Note: the PDK is modified. The flow below ran on ASAP7 with modified .lib files, in which the cells' delays, pin capacitances and power were randomly rescaled. The results are therefore not those of the original ASAP7. The other PDK files (.lef, .gds, wire RC) are unchanged.

==> src/rtl/ampel_sequencer_if.sv <==
// Handshake bundle between the traffic-light sequencer and its environment.
// The master drives enable/ped_req; the sequencer (slave) drives the phase outputs.
interface ampel_sequencer_if;
    logic       enable;
    logic       ped_req;
    logic [2:0] counter;
    logic       step;
    logic       green_hold;
    logic       ped_ack;

    modport master (
        output enable,
        output ped_req,
        input  counter,
        input  step,
        input  green_hold,
        input  ped_ack
    );

    modport slave (
        input  enable,
        input  ped_req,
        output counter,
        output step,
        output green_hold,
        output ped_ack
    );
endinterface

==> src/rtl/ampel_sequencer.sv <==
// Phase counter generator feeding the traffic-light colour decoder.
// Optional green extension holds at phase 2 until a request or a hold limit.
module ampel_sequencer #(
    parameter int unsigned TICK_DIV       = 4,
    parameter int unsigned MAX_GREEN_HOLD = 3
) (
    input logic               clk,
    input logic               rst,
    ampel_sequencer_if.slave  bus
);

    localparam logic [15:0] TICK_LAST = 16'(TICK_DIV - 1);
    localparam logic [7:0]  HOLD_LAST = 8'(MAX_GREEN_HOLD - 1);
    localparam bit          HOLD_EN   = (MAX_GREEN_HOLD != 0);

    typedef enum logic {RUN, HOLD} state_e;

    state_e      state_q, state_d;
    logic [15:0] presc_q, presc_d;
    logic [7:0]  hold_cnt_q, hold_cnt_d;
    logic [2:0]  counter_q, counter_d;
    logic        pending_q, pending_d;
    logic        step_q, step_d;
    logic        green_hold_q, green_hold_d;
    logic        ped_ack_q, ped_ack_d;
    logic        tick;

    always_comb begin
        state_d    = state_q;
        counter_d  = counter_q;
        hold_cnt_d = hold_cnt_q;
        step_d     = 1'b0;
        tick       = bus.enable && (presc_q == TICK_LAST);

        if (!bus.enable || tick) begin
            presc_d = '0;
        end else begin
            presc_d = presc_q + 16'd1;
        end

        if (tick) begin
            unique case (state_q)
                RUN: begin
                    if (counter_q == 3'd2 && !pending_q && HOLD_EN) begin
                        state_d    = HOLD;
                        hold_cnt_d = '0;
                    end else begin
                        counter_d = counter_q + 3'd1;
                        step_d    = 1'b1;
                    end
                end
                HOLD: begin
                    if (pending_q || hold_cnt_q == HOLD_LAST) begin
                        state_d   = RUN;
                        counter_d = 3'd3;
                        step_d    = 1'b1;
                    end else begin
                        hold_cnt_d = hold_cnt_q + 8'd1;
                    end
                end
                default: state_d = RUN;
            endcase
        end

        // step_q marks the first cycle of a new phase, so this fires once per red entry
        ped_ack_d    = step_q && (counter_q == 3'd5) && pending_q;
        pending_d    = bus.ped_req || (pending_q && !ped_ack_d);
        green_hold_d = (state_d == HOLD);
    end

    always_ff @(posedge clk or posedge rst) begin
        if (rst) begin
            state_q      <= RUN;
            presc_q      <= '0;
            hold_cnt_q   <= '0;
            counter_q    <= 3'd5;
            pending_q    <= 1'b0;
            step_q       <= 1'b0;
            green_hold_q <= 1'b0;
            ped_ack_q    <= 1'b0;
        end else begin
            state_q      <= state_d;
            presc_q      <= presc_d;
            hold_cnt_q   <= hold_cnt_d;
            counter_q    <= counter_d;
            pending_q    <= pending_d;
            step_q       <= step_d;
            green_hold_q <= green_hold_d;
            ped_ack_q    <= ped_ack_d;
        end
    end

    assign bus.counter    = counter_q;
    assign bus.step       = step_q;
    assign bus.green_hold = green_hold_q;
    assign bus.ped_ack    = ped_ack_q;

endmodule

==> src/flat_wrapper.sv <==
// flat-port wrapper written by rule: the top's interface ports become plain ports
module ampel_sequencer_flat 
#(
    parameter int unsigned TICK_DIV       = 4,
    parameter int unsigned MAX_GREEN_HOLD = 3
)
  (clk, rst, bus_enable, bus_ped_req, bus_counter, bus_step, bus_green_hold, bus_ped_ack);
  ampel_sequencer_if bus_i ();
  input logic clk;
  input logic rst;
  input wire logic [$bits(bus_i.enable)-1:0] bus_enable;
  input wire logic [$bits(bus_i.ped_req)-1:0] bus_ped_req;
  output wire logic [$bits(bus_i.counter)-1:0] bus_counter;
  output wire logic [$bits(bus_i.step)-1:0] bus_step;
  output wire logic [$bits(bus_i.green_hold)-1:0] bus_green_hold;
  output wire logic [$bits(bus_i.ped_ack)-1:0] bus_ped_ack;
  assign bus_i.enable = bus_enable;
  assign bus_i.ped_req = bus_ped_req;
  assign bus_counter = bus_i.counter;
  assign bus_step = bus_i.step;
  assign bus_green_hold = bus_i.green_hold;
  assign bus_ped_ack = bus_i.ped_ack;
  ampel_sequencer #(.TICK_DIV(TICK_DIV), .MAX_GREEN_HOLD(MAX_GREEN_HOLD)) u_core (.clk(clk), .rst(rst), .bus(bus_i));
endmodule
==> config.mk <==
export PLATFORM = asap7
export DESIGN_NAME = ampel_sequencer_flat
export DESIGN_NICKNAME = d
export VERILOG_FILES = /design/src/rtl/ampel_sequencer_if.sv /design/src/rtl/ampel_sequencer.sv /design/src/flat_wrapper.sv
export SDC_FILE = /design/constraint.sdc
export NUM_CORES = 1
export LEC_CHECK = 0
export BUFFER_PORTS_ARGS = -buffer_cell BUFx4_ASAP7_75t_R
export CORE_ASPECT_RATIO = 0.7
export CORE_MARGIN = 2
export CORE_UTILIZATION = 42
export CORNER = TC
export CTS_BUF_LIST = BUFx4_ASAP7_75t_R
export DETAILED_ROUTE_END_ITERATION = 7
export GPL_ROUTABILITY_DRIVEN = 0
export PLACE_DENSITY_LB_ADDON = 0.1
export SYNTH_ARGS = -nofsm -noshare
export SYNTH_HDL_FRONTEND = slang
export SYNTH_SLANG_ARGS = --single-unit
export TC_NLDM_LIB_FILES = /design/modified/asap7sc7p5t_AO_RVT_TT_nldm_211120.lib /design/modified/asap7sc7p5t_INVBUF_RVT_TT_nldm_220122.lib /design/modified/asap7sc7p5t_OA_RVT_TT_nldm_211120.lib /design/modified/asap7sc7p5t_SIMPLE_RVT_TT_nldm_211120.lib /design/modified/asap7sc7p5t_SEQ_RVT_TT_nldm_220123.lib
==> constraint.sdc <==
# times in ps, capacitances in fF
create_clock -name clk -period 520 [get_ports clk]
set_input_delay 156 -clock clk [delete_from_list [all_inputs] [get_ports clk]]
set_output_delay 156 -clock clk [all_outputs]
set_load 10 [all_outputs]
==> asap7_excerpts/config.mk <==
# Excerpt of asap7/config.mk
# A value set with ?= is a default, which the design's own settings replace.
export DONT_USE_CELLS          = *x1p*_ASAP7* *xp*_ASAP7*
export DONT_USE_CELLS          += SDF* ICG*
export MIN_ROUTING_LAYER       ?= M2
export MIN_CLK_ROUTING_LAYER   ?= M4
export MAX_ROUTING_LAYER       ?= M7
==> asap7_excerpts/tech.lef <==
# Excerpt of asap7/lef/asap7_tech_1x_201209.lef
LAYER M1
  TYPE ROUTING ;
  DIRECTION VERTICAL ;
  PITCH 0.036 ;
  WIDTH 0.018 ;
END M1
LAYER M2
  TYPE ROUTING ;
  DIRECTION HORIZONTAL ;
  WIDTH 0.018 ;
  PITCH 0.045 0.036 ;
END M2
LAYER M3
  TYPE ROUTING ;
  DIRECTION VERTICAL ;
  PITCH 0.036 ;
  WIDTH 0.018 ;
END M3
LAYER M4
  TYPE ROUTING ;
  DIRECTION HORIZONTAL ;
  PITCH 0.048 ;
  WIDTH 0.024 ;
END M4
LAYER M5
  TYPE ROUTING ;
  DIRECTION VERTICAL ;
  PITCH 0.048 ;
  WIDTH 0.024 ;
END M5
LAYER M6
  TYPE ROUTING ;
  DIRECTION HORIZONTAL ;
  PITCH 0.064 ;
  WIDTH 0.032 ;
END M6
LAYER M7
  TYPE ROUTING ;
  DIRECTION VERTICAL ;
  PITCH 0.064 ;
  WIDTH 0.032 ;
  TYPE ROUTING ;
  DIRECTION VERTICAL ;
END M7
# Excerpt of asap7/lef/asap7sc7p5t_28_R_1x_220121a.lef
SITE asap7sc7p5t
  CLASS CORE ;
  SIZE 0.054 BY 0.270 ;
END asap7sc7p5t
==> asap7_excerpts/setRC.tcl <==
# Excerpt of asap7/setRC.tcl
# Resistance in kohm and capacitance in fF, per um of wire. Final timing uses extracted values instead.
set_layer_rc -layer M2 -resistance 4.62311E-02 -capacitance 1.84542E-01
set_layer_rc -layer M3 -resistance 3.63251E-02 -capacitance 1.53955E-01
set_layer_rc -layer M4 -resistance 2.03083E-02 -capacitance 1.89434E-01
set_layer_rc -layer M5 -resistance 1.93005E-02 -capacitance 1.71593E-01
set_layer_rc -layer M6 -resistance 1.18619E-02 -capacitance 1.76146E-01
set_layer_rc -layer M7 -resistance 1.25311E-02 -capacitance 1.47030E-01
set_wire_rc -signal -resistance 3.23151E-02 -capacitance 1.73323E-01
set_wire_rc -clock -resistance 5.13971E-02 -capacitance 1.44549E-01
==> asap7_excerpts/modified/cells.lib <==
/* modified .lib: these are not the original PDK's values */
/* Excerpt of the modified library that the flow read. It holds, for a selection of cell families,
   the type with the most total area after synthesis (run 1). It also covers part of the worst setup
   path after layout (run 1). Delay tables are given for some arcs of that path, cut to the rows and
   columns near its slews and loads. Further tables are examples, with their first few index points
   only. All files have the units and conditions of the first. Other cells, attributes and tables
   are omitted. */
/* /design/modified/asap7sc7p5t_AO_RVT_TT_nldm_211120.lib (modified) */
library (asap7sc7p5t_AO_RVT_TT_nldm_211120) {
  delay_model : table_lookup;
  capacitive_load_unit (1,ff);
  leakage_power_unit : "1pW";
  time_unit : "1ps";
  voltage_unit : "1V";
  nom_voltage : 0.7;
  lu_table_template (delay_template_7x7_x1) {
    variable_1 : input_net_transition;
    variable_2 : total_output_net_capacitance;
  }
  cell (AO221x1_ASAP7_75t_R) {
    area : 0.1458;
    leakage_power () {
      value : 215.89;
    }
    pin (Y) {
      direction : output;
      function : "(A1 * A2) + (B1 * B2) + (C)";
      timing () {
        related_pin : "A1";
        timing_sense : positive_unate;
        timing_type : combinational;
        cell_rise (delay_template_7x7_x1) {
          index_1 ("5, 10");
          index_2 ("0.72, 1.44, 2.88");
          values ( \
            "27.3601, 31.4262, 38.3979", \
            "28.8996, 32.9622, 39.9333" \
          );
        }
      }
    }
    pin (A1) {
      direction : input;
      capacitance : 0.377528;
    }
    pin (A2) {
      direction : input;
      capacitance : 0.350085;
    }
    pin (B1) {
      direction : input;
      capacitance : 0.414269;
    }
    pin (B2) {
      direction : input;
      capacitance : 0.387963;
    }
    pin (C) {
      direction : input;
      capacitance : 0.385326;
    }
  }
}
/* /design/modified/asap7sc7p5t_INVBUF_RVT_TT_nldm_220122.lib (modified) */
library (asap7sc7p5t_INVBUF_RVT_TT_nldm_211120) {
  lu_table_template (delay_template_7x7_x1) {
    variable_1 : input_net_transition;
    variable_2 : total_output_net_capacitance;
  }
  cell (BUFx2_ASAP7_75t_R) {
    area : 0.0729;
    leakage_power () {
      value : 177.354;
    }
    pin (Y) {
      direction : output;
      function : "A";
    }
    pin (A) {
      direction : input;
      capacitance : 0.480851;
    }
  }
  cell (BUFx4_ASAP7_75t_R) {
    area : 0.10206;
    pin (Y) {
      direction : output;
      function : "A";
      timing () {
        related_pin : "A";
        timing_sense : positive_unate;
        timing_type : combinational;
        cell_fall (delay_template_7x7_x1) {
          index_1 ("40, 80, 160");
          index_2 ("5.76, 11.52");
          values ( \
            "59.5627, 67.8672", \
            "76.7614, 85.3723", \
            "100.459, 109.732" \
          );
        }
      }
    }
    pin (A) {
      direction : input;
      capacitance : 0.484876;
    }
  }
  cell (INVx1_ASAP7_75t_R) {
    area : 0.04374;
    leakage_power () {
      value : 87.4815;
    }
    pin (Y) {
      direction : output;
      function : "!A";
    }
    pin (A) {
      direction : input;
      capacitance : 0.706718;
    }
  }
  cell (INVx2_ASAP7_75t_R) {
    area : 0.05832;
    pin (Y) {
      direction : output;
      function : "!A";
      timing () {
        related_pin : "A";
        timing_sense : negative_unate;
        timing_type : combinational;
        cell_fall (delay_template_7x7_x1) {
          index_1 ("40, 80, 160, 320");
          index_2 ("1.44, 2.88, 5.76");
          values ( \
            "19.0257, 26.0848, 36.5896", \
            "24.8235, 34.5882, 49.2872", \
            "32.0013, 45.5073, 65.5462", \
            "40.402, 58.789, 86.955" \
          );
        }
      }
    }
    pin (A) {
      direction : input;
      capacitance : 1.3598;
    }
  }
}
/* /design/modified/asap7sc7p5t_OA_RVT_TT_nldm_211120.lib (modified) */
library (asap7sc7p5t_OA_RVT_TT_nldm_211120) {
  lu_table_template (delay_template_7x7_x1) {
    variable_1 : input_net_transition;
    variable_2 : total_output_net_capacitance;
  }
  cell (OAI21x1_ASAP7_75t_R) {
    area : 0.11664;
    leakage_power () {
      value : 292.778;
    }
    pin (Y) {
      direction : output;
      function : "(!A1 * !A2) + (!B)";
      timing () {
        related_pin : "A1";
        timing_sense : negative_unate;
        timing_type : combinational;
        cell_rise (delay_template_7x7_x1) {
          index_1 ("5, 10");
          index_2 ("0.72, 1.44, 2.88");
          values ( \
            "9.19512, 11.7314, 16.7651", \
            "10.5453, 13.107, 18.1725" \
          );
        }
      }
    }
    pin (A1) {
      direction : input;
      capacitance : 1.14577;
    }
    pin (A2) {
      direction : input;
      capacitance : 0.981072;
    }
    pin (B) {
      direction : input;
      capacitance : 1.28821;
    }
  }
}
/* /design/modified/asap7sc7p5t_SIMPLE_RVT_TT_nldm_211120.lib (modified) */
library (asap7sc7p5t_SIMPLE_RVT_TT_nldm_211120) {
  lu_table_template (delay_template_7x7_x1) {
    variable_1 : input_net_transition;
    variable_2 : total_output_net_capacitance;
  }
  power_lut_template (power_template_7x7_x1) {
    variable_1 : input_transition_time;
    variable_2 : total_output_net_capacitance;
  }
  cell (AND3x1_ASAP7_75t_R) {
    area : 0.08748;
    leakage_power () {
      value : 117.889;
    }
    pin (Y) {
      direction : output;
      function : "(A * B * C)";
      timing () {
        related_pin : "A";
        timing_sense : positive_unate;
        timing_type : combinational;
        cell_rise (delay_template_7x7_x1) {
          index_1 ("5, 10, 20");
          index_2 ("0.72, 1.44");
          values ( \
            "22.9984, 26.9699", \
            "24.359, 28.3801", \
            "27.3684, 31.2739" \
          );
        }
      }
      internal_power () {
        related_pin : "C";
        rise_power (power_template_7x7_x1) {
          index_1 ("5, 10, 20");
          index_2 ("0.72, 1.44");
          values ( \
            "0.0576899, 0.0602064", \
            "0.0557928, 0.058194", \
            "0.052996, 0.0551746" \
          );
        }
      }
    }
    pin (A) {
      direction : input;
      capacitance : 0.501292;
    }
    pin (B) {
      direction : input;
      capacitance : 0.470063;
    }
    pin (C) {
      direction : input;
      capacitance : 0.469446;
    }
  }
  cell (NAND2x1_ASAP7_75t_R) {
    area : 0.08748;
    leakage_power () {
      value : 104.008;
    }
    pin (Y) {
      direction : output;
      function : "(!A) + (!B)";
      timing () {
        related_pin : "A";
        timing_sense : negative_unate;
        timing_type : combinational;
        cell_rise (delay_template_7x7_x1) {
          index_1 ("5, 10, 20");
          index_2 ("0.72, 1.44, 2.88");
          values ( \
            "8.40545, 10.8065, 15.4895", \
            "9.79493, 12.2747, 16.9421", \
            "12.7581, 15.1911, 19.9164" \
          );
        }
      }
      internal_power () {
        related_pin : "B";
        rise_power (power_template_7x7_x1) {
          index_1 ("5, 10");
          index_2 ("0.72, 1.44");
          values ( \
            "0.135726, 0.141126", \
            "0.130387, 0.134617" \
          );
        }
      }
    }
    pin (A) {
      direction : input;
      capacitance : 0.802048;
    }
    pin (B) {
      direction : input;
      capacitance : 0.802168;
    }
  }
  cell (NOR2x1_ASAP7_75t_R) {
    area : 0.08748;
    leakage_power () {
      value : 152.637;
    }
    pin (Y) {
      direction : output;
      function : "(!A * !B)";
      timing () {
        related_pin : "A";
        timing_sense : negative_unate;
        timing_type : combinational;
        cell_rise (delay_template_7x7_x1) {
          index_1 ("5, 10");
          index_2 ("0.72, 1.44");
          values ( \
            "11.8701, 15.4584", \
            "13.7931, 17.4097" \
          );
        }
      }
    }
    pin (A) {
      direction : input;
      capacitance : 0.771047;
    }
    pin (B) {
      direction : input;
      capacitance : 0.783229;
    }
  }
  cell (OR3x1_ASAP7_75t_R) {
    area : 0.08748;
    leakage_power () {
      value : 198.561;
    }
    pin (Y) {
      direction : output;
      function : "(A) + (B) + (C)";
      timing () {
        related_pin : "A";
        timing_sense : positive_unate;
        timing_type : combinational;
        cell_rise (delay_template_7x7_x1) {
          index_1 ("5, 10");
          index_2 ("0.72, 1.44");
          values ( \
            "15.4335, 18.9834", \
            "17.3773, 20.9205" \
          );
        }
      }
    }
    pin (A) {
      direction : input;
      capacitance : 0.66249;
    }
    pin (B) {
      direction : input;
      capacitance : 0.619429;
    }
    pin (C) {
      direction : input;
      capacitance : 0.61975;
    }
  }
  cell (TIEHIx1_ASAP7_75t_R) {
    area : 0.04374;
    leakage_power () {
      value : 2.01672;
    }
    pin (H) {
      direction : output;
      function : "1";
    }
  }
  cell (XOR2x2_ASAP7_75t_R) {
    area : 0.16038;
    leakage_power () {
      value : 521.663;
    }
    pin (Y) {
      direction : output;
      function : "(A * !B) + (!A * B)";
      timing () {
        related_pin : "A";
        timing_sense : positive_unate;
        timing_type : combinational;
        when : "!B";
        cell_rise (delay_template_7x7_x1) {
          index_1 ("5, 10");
          index_2 ("1.44, 2.88, 5.76");
          values ( \
            "33.5961, 39.2939, 49.0588", \
            "35.3554, 41.0493, 50.8141" \
          );
        }
      }
    }
    pin (A) {
      direction : input;
      capacitance : 0.718253;
    }
    pin (B) {
      direction : input;
      capacitance : 0.758184;
    }
  }
}
/* /design/modified/asap7sc7p5t_SEQ_RVT_TT_nldm_220123.lib (modified) */
library (asap7sc7p5t_SEQ_RVT_TT_nldm_220123) {
  lu_table_template (delay_template_7x7) {
    variable_1 : input_net_transition;
    variable_2 : total_output_net_capacitance;
  }
  power_lut_template (passive_power_template_7x1) {
    variable_1 : input_transition_time;
  }
  cell (DFFASRHQNx1_ASAP7_75t_R) {
    area : 0.37908;
    leakage_power () {
      value : 395.32;
    }
    pin (QN) {
      direction : output;
      function : "IQN";
      timing () {
        related_pin : "CLK";
        timing_sense : non_unate;
        timing_type : rising_edge;
        cell_rise (delay_template_7x7) {
          index_1 ("20, 40");
          index_2 ("5.76, 11.52, 23.04, 46.08");
          values ( \
            "68.1996, 87.8818, 125.018, 199", \
            "72.7178, 92.3805, 129.644, 203.38" \
          );
        }
      }
    }
    pin (CLK) {
      direction : input;
      capacitance : 0.509189;
      internal_power () {
        when : "(!D * !RESETN * !SETN * !QN)";
        rise_power (passive_power_template_7x1) {
          index_1 ("5, 10, 20");
          values ( \
            "0.154868, 0.153183, 0.150352" \
          );
        }
      }
    }
    pin (D) {
      direction : input;
      capacitance : 0.617847;
    }
    pin (RESETN) {
      direction : input;
      capacitance : 0.813769;
    }
    pin (SETN) {
      direction : input;
      capacitance : 1.1874;
    }
    ff (IQN,IQNN) {
      clear : "!SETN";
      clocked_on : "CLK";
      next_state : "!D";
      preset : "!RESETN";
    }
  }
}
# results with the modified .lib
Word level (Yosys, flattened, before mapping)
Index checks and enable logic that the tools add are counted.

word-level totals
  word-level logic and storage cells = 47
  bits of input ports = 4
  output and inout bits = 6
  register bits = 31

cells by class
  muxes and demuxes = 15
  $add $sub $neg = 3
  equal/unequal tests = 8
  bitwise operators = 1
  reduce and logical (&&, ||, !) cells = 13

operators with widths
  cell                   number
  $add 16x1->16 const B  1
  $eq 16x2->1 const B    1
  $mux 16                1
  $mux 8                 2
  $pmux 8 s2             1
  $add 8x1->8 const B    1
  $eq 8x2->1 const B     1
  $mux 1                 6
  $mux 3                 2
  $ne 2x2->1 const B     3
  $pmux 3 s2             1
  $reduce_and 3->1       2
  $logic_and 1x1->1      5
  $pmux 1 s2             2
  $add 3x1->3 const B    1
  $eq 3x2->1 const B     1
  $eq 3x3->1 const B     1
  $logic_not 1->1        3
  $logic_or 1x1->1       3
  $ne 2x1->1 const B     1
  $not 1->1              1

Depth between registers and ports, before layout
Gate-level depths: netlist (run 1).

  depth in word-level cells = 6
  mapped depth = 8
  depth with buffers taken out = 5

Worst setup path before layout (run 1)
OpenSTA, ideal clock, no wires.

  path kind = in2reg
  start = input bus_enable
  end = register u_core.hold_cnt_q[7]
  stages on the path = 6
  data arrival time = 342.9 ps
  setup slack = 161.4 ps
  library setup time = 15.6 ps
  path buffers = 3
  required time = 504.4 ps
  cell sequence = BUFx2 AND3x1 BUFx2 AND3x1 AO221x1 BUFx2

on the way
  word-level cells in the longest chain between the ends = 2

RTL lines
  item                        RTL line               RTL
  start: declaration          flat_wrapper.sv:11     input wire logic [$bits(bus_i.enable)-1:0] bus_enable;
  $logic_and 1x1->1           ampel_sequencer.sv:33  tick = bus.enable && (presc_q == TICK_LAST);
  $reduce_and 3->1 (no line)  n/a
  end signal: assignment      ampel_sequencer.sv:84  hold_cnt_q <= hold_cnt_d;
  end: declaration            ampel_sequencer.sv:20  logic [7:0] hold_cnt_q, hold_cnt_d;

Every way passes these cells.
A chain may end at the register's enable or synchronous reset.

The excerpt's cells in the synthesized netlist (run 1)
instances and area
  library cell      number  area of all instances (um^2)
  DFFASRHQNx1       31      11.751
  AND3x1            21      1.837
  NAND2x1           12      1.050
  OR3x1             10      0.875
  INVx1             19      0.831
  OAI21x1           7       0.816
  XOR2x2            4       0.642
  BUFx2             6       0.437
  AO221x1           2       0.292
  NOR2x1            3       0.262
  INVx2             1       0.058
  TIEHIx1           1       0.044
  other types (21)  54      6.022
  all cells         171     24.917

Worst setup path after layout (run 1), arc by arc
Loads are pin plus wire capacitance. Wire resistance can move a delay away from a plain table lookup.

launch
  path kind = reg2out
  clock arrival at the launching flip-flop = 77.1 ps

arcs
  library cell  pins       edges         input wire delay (ps)  input slew (ps)  fanout  load (fF)  arc delay (ps)
  DFFASRHQNx1   CLK to QN  rise to rise  0.0                    27.5             21      15.39      101.1
  INVx2         A to Y     rise to fall  1.2                    122.3            5       2.93       40.6
  BUFx4         A to Y     fall to fall  0.1                    49.5             1       10.24      69.4

end of the path
  data arrival time = 291.0 ps
  required time = 364.0 ps
  setup slack = 73.0 ps

# results with the modified .lib
==> impl_metrics.tcl, run 1 <==
set metrics [dict create \
    outcome "completed" \
    path_max_fanout 21 \
    overflow 0 \
    dieArea_um2 138 \
    die_w_um 13.2 \
    synth_top_area_share 0.472 \
    start_kind "flop" \
    yosysTopAreaCell "DFFASRHQNx1" \
    tightest_slew_ps 137 \
    clk_pin_slew_worst_paths_ps 28 \
    clock_latency_ps 77 \
    initial_core_util 0.440 \
    maxSlewViolCount 0 \
    worstSetupStartpoint "u_core.state_q$_DFFE_PP0P_" \
    synth_most_common_cell "DFFASRHQNx1" \
    cts_setup_buffers 0 \
    fin_setup_tns_ps 0 \
    grt_use_total 0.0406 \
    worstSetupPathType "flop to output port" \
    ant_nets 0 \
    required_ps 364 \
    avgRoutedWirePerCell_um 1.78 \
    grt_pass1_vias 1550 \
    finalHoldWorstSlack_ps 53.1 \
    syn-cell-area_um2 24.9 \
    p_leak_uw 0.0313 \
    clock_skew_ps 3.83 \
    vias 1788 \
    min_period_over_period 0.860 \
    synthFlopType "DFFASRHQNx1" \
    cts_tree "built" \
    firstDrtPassIters 3 \
    fmax_mhz 2240 \
    grt_pass1_wl_um 739 \
    io_buffers 9 \
    vdd_drop_max_v 0.00198 \
    ys_ff_latch 31 \
    synthArstFlopShare 1.00 \
    syn_inst 171 \
    end_kind "output port" \
    die_height_um 10.4 \
    synth.area.top_cells "DFFASRHQNx1 47%, AND3x1 7.4%, NAND2x1 4.2%, AND4x1 4.1%, OR3x1 3.5%" \
    diodes 0 \
    synthDistinctLibCells 33 \
    io_pins 10 \
    min_period_ps 447 \
    nets 213 \
    relSlewSlack 0.573 \
    cts_htree_levels 2 \
    n_fill_cell 299 \
    seq_area_frac_synth 0.472 \
    setup_viol 0 \
    initialDrtViolationCount 45 \
    powerDensity_nw_per_um2 4590 \
    drc_errors 0 \
    hpwl_um 342 \
    core-area_um2 56.7 \
    drive_gt1_frac 0.186 \
    yosysWarnings 1 \
    avgSynthCellArea_um2 0.146 \
    cts_num_sinks 31 \
    rsz0062_at_grt "no" \
    area_growth_pct 14.5 \
    via_per_inst 6.98 \
    grt_max_degree 22 \
    row_count 23 \
    worstPathArrival_ps 291 \
    holdCritPathClass "flop to flop" \
    ctsHoldBuffers 0 \
    drv_cap 0 \
    worstReg2RegStart "u_core.state_q$_DFFE_PP0P_" \
    wl_um 455 \
    hold_viol 0 \
    synth_common_cells "31 x DFFASRHQNx1, 21 x AND3x1, 19 x INVx1, 12 x NAND2x1" \
    clockBufferDepth 2 \
    cts_root_buffer "BUFx4" \
    cts_resized 0 \
    cts-buffers-inserted 5 \
    holdCritStartpoint "u_core.pending_q$_DFF_PP0_" \
]
## worst max-delay path, stage by stage, from the launching register on
cell,delay [ps]
DFFASRHQNx1,101
INVx2,41
BUFx4,69
## metal layers
layer  up-vias  wire length (um)  GRT usage
M1         662                 -          -
M4          15                42     0.0174
M7           -                 0          0
M2        1009               199      0.102
M5           0                 7    0.00976
M6           0                 0          0
M3         102               205     0.0692
## area by class of cell
class,count,area (um2),share of cell area
repair buffers,10,1.01,0.0353
clock buffers,6,0.612,0.0215
clock inverters,2,0.0875,0.00307
flip-flops and latches,31,11.8,0.412
tie cells,31,1.36,0.0475
well taps,46,1.34,0.0470
multi-input cells,110,11.5,0.402
inverters,20,0.904,0.0317
## through the flow
| step | util | setup WS (ps) | instances | instance area (um2) | total power [uW] |
|---|---|---|---|---|---|
| after floorplan | - | 161 | 201 | 26.2 | 85.9 |
| after global placement | 0.491 | 164 | 248 | 27.8 | 92.6 |
| after detailed placement | 0.491 | 160 | 248 | 27.8 | 93.2 |
| after CTS | 0.503 | 73.7 | 256 | 28.5 | 132 |
| after global routing | 0.503 | 65.1 | 256 | 28.5 | 137 |
| final | 0.503 | 73.0 | 256 | 28.5 | 131 |
## report_power, final
part / switching, uW / leakage [uW] / internal (uW)
registers: 11.8 / 0.00692 / 31.8
clock network: 23.3 / 0.00102 / 15.4
logic: 31.6 / 0.0233 / 17.3
## sequential cells by signal, indices dropped and copies added, names as in the netlist
name and flops:
u_core.bus.counter 3, u_core.bus.ped_ack 1, u_core.bus.step 1, u_core.hold_cnt_q 8, u_core.pending_q 1, u_core.presc_q 16, u_core.state_q 1
## logic make-up (layout without fill, tap and decap cells)
group / count (synthesis) / count (layout) / share of synthesized area
XOR/XNOR: 4 / 4 / 0.0257
other: 1 / 31 / 0.00176
AO/OA/AOI/OAI: 25 / 25 / 0.127
buffers and inverters: 29 / 38 / 0.0661
flip-flops: 31 / 31 / 0.472
AND/OR/NAND/NOR: 81 / 81 / 0.308
## final timing paths
kind / end / cells past startpoint / slack (ps)
max reg2reg: u_core.hold_cnt_q[7]$_DFFE_PP0P_ / 5 / 160
min: u_core.bus.ped_ack$_DFF_PP0_ / 1 / 53
min reg2reg: u_core.bus.ped_ack$_DFF_PP0_ / 1 / 53
max: bus_green_hold / 2 / 73
min in group asynchronous: u_core.presc_q[0]$_DFF_PP0_ / 2 / 132
max in group asynchronous: u_core.pending_q$_DFF_PP0_ / 3 / 280
## layout by cell type, fill, tap and decap left out
cell / n
AO221x1: 2
AND4x1: 10
AND2x4: 1
INVx1: 20
AOI21x1: 2
AND5x1: 3
OAI22x1: 3
AND2x2: 4
NAND2x1: 12
AO21x1: 3
NOR2x1: 3
AO33x2: 1
INVx2: 2
OA33x2: 3
BUFx4: 15
NOR3x1: 1
OAI21x1: 7
OR3x2: 1
TIEHIx1: 31
OA211x2: 1
OR3x1: 10
DFFASRHQNx1: 31
OA21x2: 1
OR4x1: 8
AOI221x1: 1
OR4x2: 1
BUFx3: 1
XOR2x2: 4
OR2x2: 4
AND3x1: 21
OR5x1: 2
AO32x1: 1
Note: power is estimated with default switching activity, not from simulation.
==> inputs of run 2 (changes only) <==
- ABC_AREA: unset -> 1
- CORE_UTILIZATION: 42 -> 30
- MAX_ROUTING_LAYER: unset -> M5
# results with the modified .lib
==> run 2 against run 1 <==
Effect of this change: sequential cell count is the same; first-iteration DRC count shrank 2.2%; critical path depth is the same; critical path type unchanged; critical endpoint unchanged; largest cell class is now multi-input combinational cells; largest power group unchanged.
==> impl_metrics.tcl, run 2 <==
set metrics [dict create \
    area_growth_pct 11.2 \
    seq_area_frac_synth 0.348 \
    hold_viol 0 \
    path_max_fanout 11 \
    initialDrtViolationCount 44 \
    synthFlopType "DFFASRHQNx1" \
    holdCritPathClass "flop to flop" \
    relSlewSlack 0.475 \
    initial_core_util 0.311 \
    avgSynthCellArea_um2 0.134 \
    setup_viol 0 \
    cts_htree_levels 2 \
    maxSlewViolCount 0 \
    synth_most_common_cell "NAND2x1" \
    ys_ff_latch 31 \
    dieArea_um2 215 \
    regMostFlops "u_core.presc_q" \
    min_period_ps 425 \
    via_per_inst 6.08 \
    worstReg2RegStart "u_core.state_q$_DFFE_PP0P_" \
    placed_cells 349 \
    io_pins 10 \
    end_kind "output port" \
    r2r_setup_slack_ps 261 \
    worstPathArrival_ps 269 \
    most-common-layout-cells "42 x NAND2x1, 35 x INVx1, 31 x DFFASRHQNx1, 31 x TIEHIx1, 29 x NOR2x1" \
    drc_errors 0 \
    clock_latency_ps 79 \
    syn_inst 252 \
    cts_root_buffer "BUFx4" \
    vias 2165 \
    start_kind "flop" \
    grt_max_degree 22 \
    fmax_mhz 2350 \
    avgRoutedWirePerCell_um 1.67 \
    final_common_cell "NAND2x1" \
    die_height_um 12.9 \
    nets 296 \
    firstDrtPassIters 2 \
    io_buffers 9 \
    ctsHoldBuffers 0 \
    ant_nets 0 \
    outcome "completed" \
    reg2reg_depth 7 \
    fin_cells 356 \
    overflow 0 \
    vdd_drop_max_v 0.000815 \
    largest_reg_flops 16 \
    cts_resized 0 \
    synth_top_area_share 0.348 \
    clk_pin_slew_worst_paths_ps 29 \
    hpwl_um 464 \
    synthDistinctLibCells 26 \
    fin_setup_tns_ps 0 \
    synthArstFlopShare 1.00 \
    cp_slowest_cell "DFFASRHQNx1" \
    cts-buffers-inserted 5 \
    diodes 0 \
    required_ps 364 \
    wl_um 596 \
    grt_pass1_vias 1910 \
    clockBufferDepth 2 \
    multiInputGateArea_um2 19.3 \
    holdCritStartpoint "u_core.pending_q$_DFF_PP0_" \
    clock_skew_ps 4.28 \
    row_count 32 \
    cpLargestDelayFamily "buffers and inverters" \
    syn-cell-area_um2 33.8 \
    powerDensity_nw_per_um2 3570 \
    min_to "u_core.bus.ped_ack$_DFF_PP0_" \
    synth.area.top_cells "DFFASRHQNx1 35%, NAND2x1 11%, NAND3x1 10%, OAI21x1 8.3%, NOR2x1 7.5%" \
    drv_cap 0 \
    ff_latch_area_um2 11.8 \
    core-area_um2 109 \
    synth_common_cells "42 x NAND2x1, 35 x INVx1, 31 x DFFASRHQNx1, 29 x NOR2x1, 24 x OAI21x1" \
    crit_chain "INVx4 -> BUFx4" \
    min_period_over_period 0.817 \
    grt_use_total 0.0467 \
    die_w_um 16.7 \
    cp_num_buf_inv 2 \
    cts_tree "built" \
    n_fill_cell 581 \
    worstSetupPathType "flop to output port" \
    grt_pass1_wl_um 975 \
    rr_endpoint "u_core.state_q$_DFFE_PP0P_" \
    cts_setup_buffers 0 \
    yosysWarnings 1 \
    rsz0062_at_grt "no" \
    cpPeakStageDelay_ps 72 \
    p_leak_uw 0.0398 \
    tightest_slew_ps 168 \
    yosysTopAreaCell "DFFASRHQNx1" \
    cts_num_sinks 31 \
    drive_gt1_frac 0.140 \
    min_path_cells 1 \
]
## run 2: changes by cell type after synthesis, sizes merged, moves of 9 or more
cell and change:
AND3 -15, AO21 +10, AOI21 +9, INV +17, NAND2 +35, NAND3 +23
NOR2 +30, OAI21 +17, OR4 -9
## run 2: where the power goes
part / internal [uW] / switching [uW] / total, uW
registers: 28.9 / 7.49 / 36.4
logic: 15.8 / 44.3 / 60.1
clock network: 13.1 / 24.6 / 37.7
## run 2: worst reg2reg max path: stages, from the launching register on
cell	delay, ps
DFFASRHQNx1	71
INVx4	42
NAND2x1	23
NOR2x1	18
NAND3x1	16
NAND2x2	28
NAND2x1	27
OA21x2	23
## run 2: cells by family (layout without fill, tap and decap cells)
logic type | count (synthesis) | after routing | synth area share
XOR/XNOR | 4 | 4 | 0.0190
AND/OR/NAND/NOR | 121 | 121 | 0.388
buffers and inverters | 44 | 54 | 0.0799
flip-flops | 31 | 31 | 0.348
other | 1 | 31 | 0.00130
AO/OA/AOI/OAI | 51 | 51 | 0.164
## run 2: worst max path at each step
stage | start | endpoint | slack, ps | depth (start not counted)
global placement | u_core.state_q$_DFFE_PP0P_ | bus_green_hold | 184 | 2
global route | u_core.state_q$_DFFE_PP0P_ | bus_green_hold | 84 | 2
floorplan | rst | u_core.bus.counter[0]$_DFFE_PP1P_ | 169 | 1
finish | u_core.state_q$_DFFE_PP0P_ | bus_green_hold | 95 | 2
detailed placement | u_core.state_q$_DFFE_PP0P_ | bus_green_hold | 183 | 2
CTS | u_core.state_q$_DFFE_PP0P_ | bus_green_hold | 93 | 2
## run 2: cell type report
type | instances | area share
multi-input cells | 176 | 0.513
repair buffers | 10 | 0.0268
clock inverters | 2 | 0.00272
flip-flops and latches | 31 | 0.313
inverters | 37 | 0.0450
tie cells | 31 | 0.0361
well taps | 64 | 0.0497
clock buffers | 5 | 0.0136
## run 2: per-stage QoR
| step | setup slack, ps | hold slack [ps] | instance area, um2 | util | power [uW] |
|---|---|---|---|---|---|
| 2_1_floorplan | 169 | 56.4 | 35.1 | - | 91.2 |
| 3_3_place_gp | 184 | 62.0 | 36.9 | 0.340 | 98.8 |
| 3_5_place_dp | 183 | 62.7 | 36.9 | 0.340 | 98.0 |
| 4_1_cts | 93.5 | 61.8 | 37.6 | 0.345 | 137 |
| 5_1_grt | 84.5 | 63.2 | 37.6 | 0.345 | 142 |
| 6_report | 94.9 | 62.9 | 37.6 | 0.345 | 134 |
## run 2: routing by layer
metal | vias to the layer above | wire length (um) | track usage | share of wire
M1 | 847 | - | - | -
M2 | 1233 | 305 | 0.0966 | 0.51
M3 | 73 | 243 | 0.0565 | 0.41
M4 | 12 | 35 | 0.0136 | 0.059
M5 | 0 | 12 | 0.00916 | 0.020
M6 | 0 | 0 | - | 0
M7 | - | 0 | - | 0
==> inputs of run 3 (changes only) <==
- ABC_AREA: 1 -> 0
- clock period: 520 -> 360 ps (I/O delays scaled with it)
# results with the modified .lib
==> run 3 against run 2 <==
Effect of this change: design area down 23%; first-iteration DRC count up 43%; combinational power up 36%; total power up 42%; critical path depth unchanged; global-route usage about the same; setup slack worse by 77 ps; clock power up 43%; clock skew up 0.11 ps; register-to-register slack worse by 220 ps; die area down 19%; sequential share of layout area up 9.3 points.
==> impl_metrics.tcl, run 3 (synthesis results as in run 1) <==
set metrics [dict create \
    wl_um 488 \
    via_per_inst 6.81 \
    area_growth_pct 16.2 \
    fmax_mhz 2930 \
    clock_latency_ps 77 \
    dieArea_um2 173 \
    vdd_drop_max_v 0.00238 \
    clk_pin_slew_worst_paths_ps 27 \
    hpwl_um 364 \
    nets 215 \
    overflow 0 \
    path_max_fanout 5 \
    cp_num_buf_inv 2 \
    cts_root_buffer "BUFx4" \
    die_w_um 14.9 \
    start_kind "flop" \
    initialDrtViolationCount 63 \
    min_period_over_period 0.949 \
    largest_reg_flops 16 \
    holdCritPathClass "flop to flop" \
    p_leak_uw 0.0319 \
    fin_setup_tns_ps 0 \
    initial_core_util 0.316 \
    clock_skew_ps 4.38 \
    setup_viol 0 \
    ant_nets 0 \
    relSlewSlack 0.611 \
    required_ps 252 \
    placed_cells 258 \
    grt_use_total 0.0466 \
    row_count 27 \
    cpLargestDelayFamily "buffers and inverters" \
    grt_pass1_vias 1561 \
    worstPathArrival_ps 234 \
    cts-buffers-inserted 5 \
    ctsHoldBuffers 0 \
    tightest_slew_ps 124 \
    grt_max_degree 21 \
    finalHoldWorstSlack_ps 53.6 \
    clockBufferDepth 2 \
    worstSetupStartpoint "u_core.bus.counter[1]$_DFFE_PP0P_" \
    end_kind "output port" \
    n_fill_cell 396 \
    firstDrtPassIters 5 \
    cpPeakStageDelay_ps 63 \
    hold_viol 0 \
    cts_htree_levels 2 \
    drc_errors 0 \
    crit_chain "INVx1 -> BUFx4f" \
    vias 1797 \
    maxSlewViolCount 0 \
    cts_num_sinks 31 \
    min_period_ps 342 \
    core-area_um2 78.7 \
    outcome "completed" \
    drv_cap 0 \
    rsz0062_at_grt "no" \
    io_buffers 9 \
    most-common-layout-cells "31 x DFFASRHQNx1, 31 x TIEHIx1, 21 x AND3x1, 17 x INVx1, 13 x BUFx4" \
    cp_slowest_cell "DFFASRHQNx1" \
    drive_gt1_frac 0.200 \
    cts_tree "built" \
    die_height_um 11.6 \
    regMostFlops "u_core.presc_q" \
    avgRoutedWirePerCell_um 1.85 \
    fin_cells 264 \
    diodes 0 \
    io_pins 10 \
    holdCritStartpoint "u_core.pending_q$_DFF_PP0_" \
    grt_pass1_wl_um 815 \
    worstSetupPathType "flop to output port" \
    worstReg2RegStart "u_core.presc_q[0]$_DFF_PP0_" \
    powerDensity_nw_per_um2 6580 \
]
-- run 3: cell count changes in the layout (fill, tap and decap cells not counted), sizes merged, moves of 8 or more --
cell	change
NAND2	-35
NOR2	-30
NAND3	-23
INV	-19
OAI21	-17
AND3	+15
AO21	-10
AOI21	-9
OR4	+9
AND4	+8
OR3	+8
-- run 3: cell type report --
class / count / area, um2 / share of cell area
clock buffer: 6 / 0.612 / 0.0211
inverter: 20 / 0.919 / 0.0317
multi-input combinational: 110 / 11.5 / 0.396
sequential: 31 / 11.8 / 0.406
tap: 54 / 1.57 / 0.0544
tie: 31 / 1.36 / 0.0468
timing repair buffer: 12 / 1.27 / 0.0438
-- run 3: what timing repair did --
item	in CTS	in global routing
setup buffers	0	0
gates resized for setup	1	2
setup endpoints to repair	1	2
-- run 3: per-layer routing --
metal  routed length (um)  share of wire  GRT usage  up-vias
M3                    207           0.42     0.0581      119
M7                      0              0          -        -
M5                     10          0.020    0.00891        0
M6                      0              0          -        0
M4                     41          0.084     0.0142       12
M1                      -              -          -      664
M2                    229           0.47     0.0945     1002
-- run 3: worst paths after layout --
check | depth (start not counted) | end | slack (ps)
max in group asynchronous | 3 | u_core.presc_q[1]$_DFF_PP0_ | 186
min in group asynchronous | 2 | u_core.hold_cnt_q[5]$_DFFE_PP0P_ | 82
worst max register to register | 5 | u_core.presc_q[15]$_DFF_PP0_ | 39
worst min-delay path | 1 | u_core.bus.ped_ack$_DFF_PP0_ | 54
worst max-delay path | 2 | bus_counter[1] | 18
worst min register to register | 1 | u_core.bus.ped_ack$_DFF_PP0_ | 54
-- run 3: report_power, final --
group	leakage [uW]	internal [uW]	switching, uW
registers	0.00692	45.9	9.03
logic	0.0240	26.3	55.2
clock network	0.000931	21.5	32.5
total	0.0319	93.7	96.8
-- run 3: worst register-to-register path, stage by stage, from the launching register on --
cell	delay, ps
DFFASRHQNx1	68
OR4x2	60
OR3x2	51
OR4x1	53
XOR2x2	56
AND2x4	20
-- run 3: per-stage QoR --
step           setup WS, ps   util  total power, uW  cell area, um2
6_report               18.3  0.368              190            29.0
5_1_grt                7.44  0.368              201            29.0
4_1_cts                5.36  0.367              192            28.9
3_5_place_dp           47.0  0.359              137            28.3
3_3_place_gp           49.6  0.359              136            28.3
2_1_floorplan          7.86      -              124            26.2
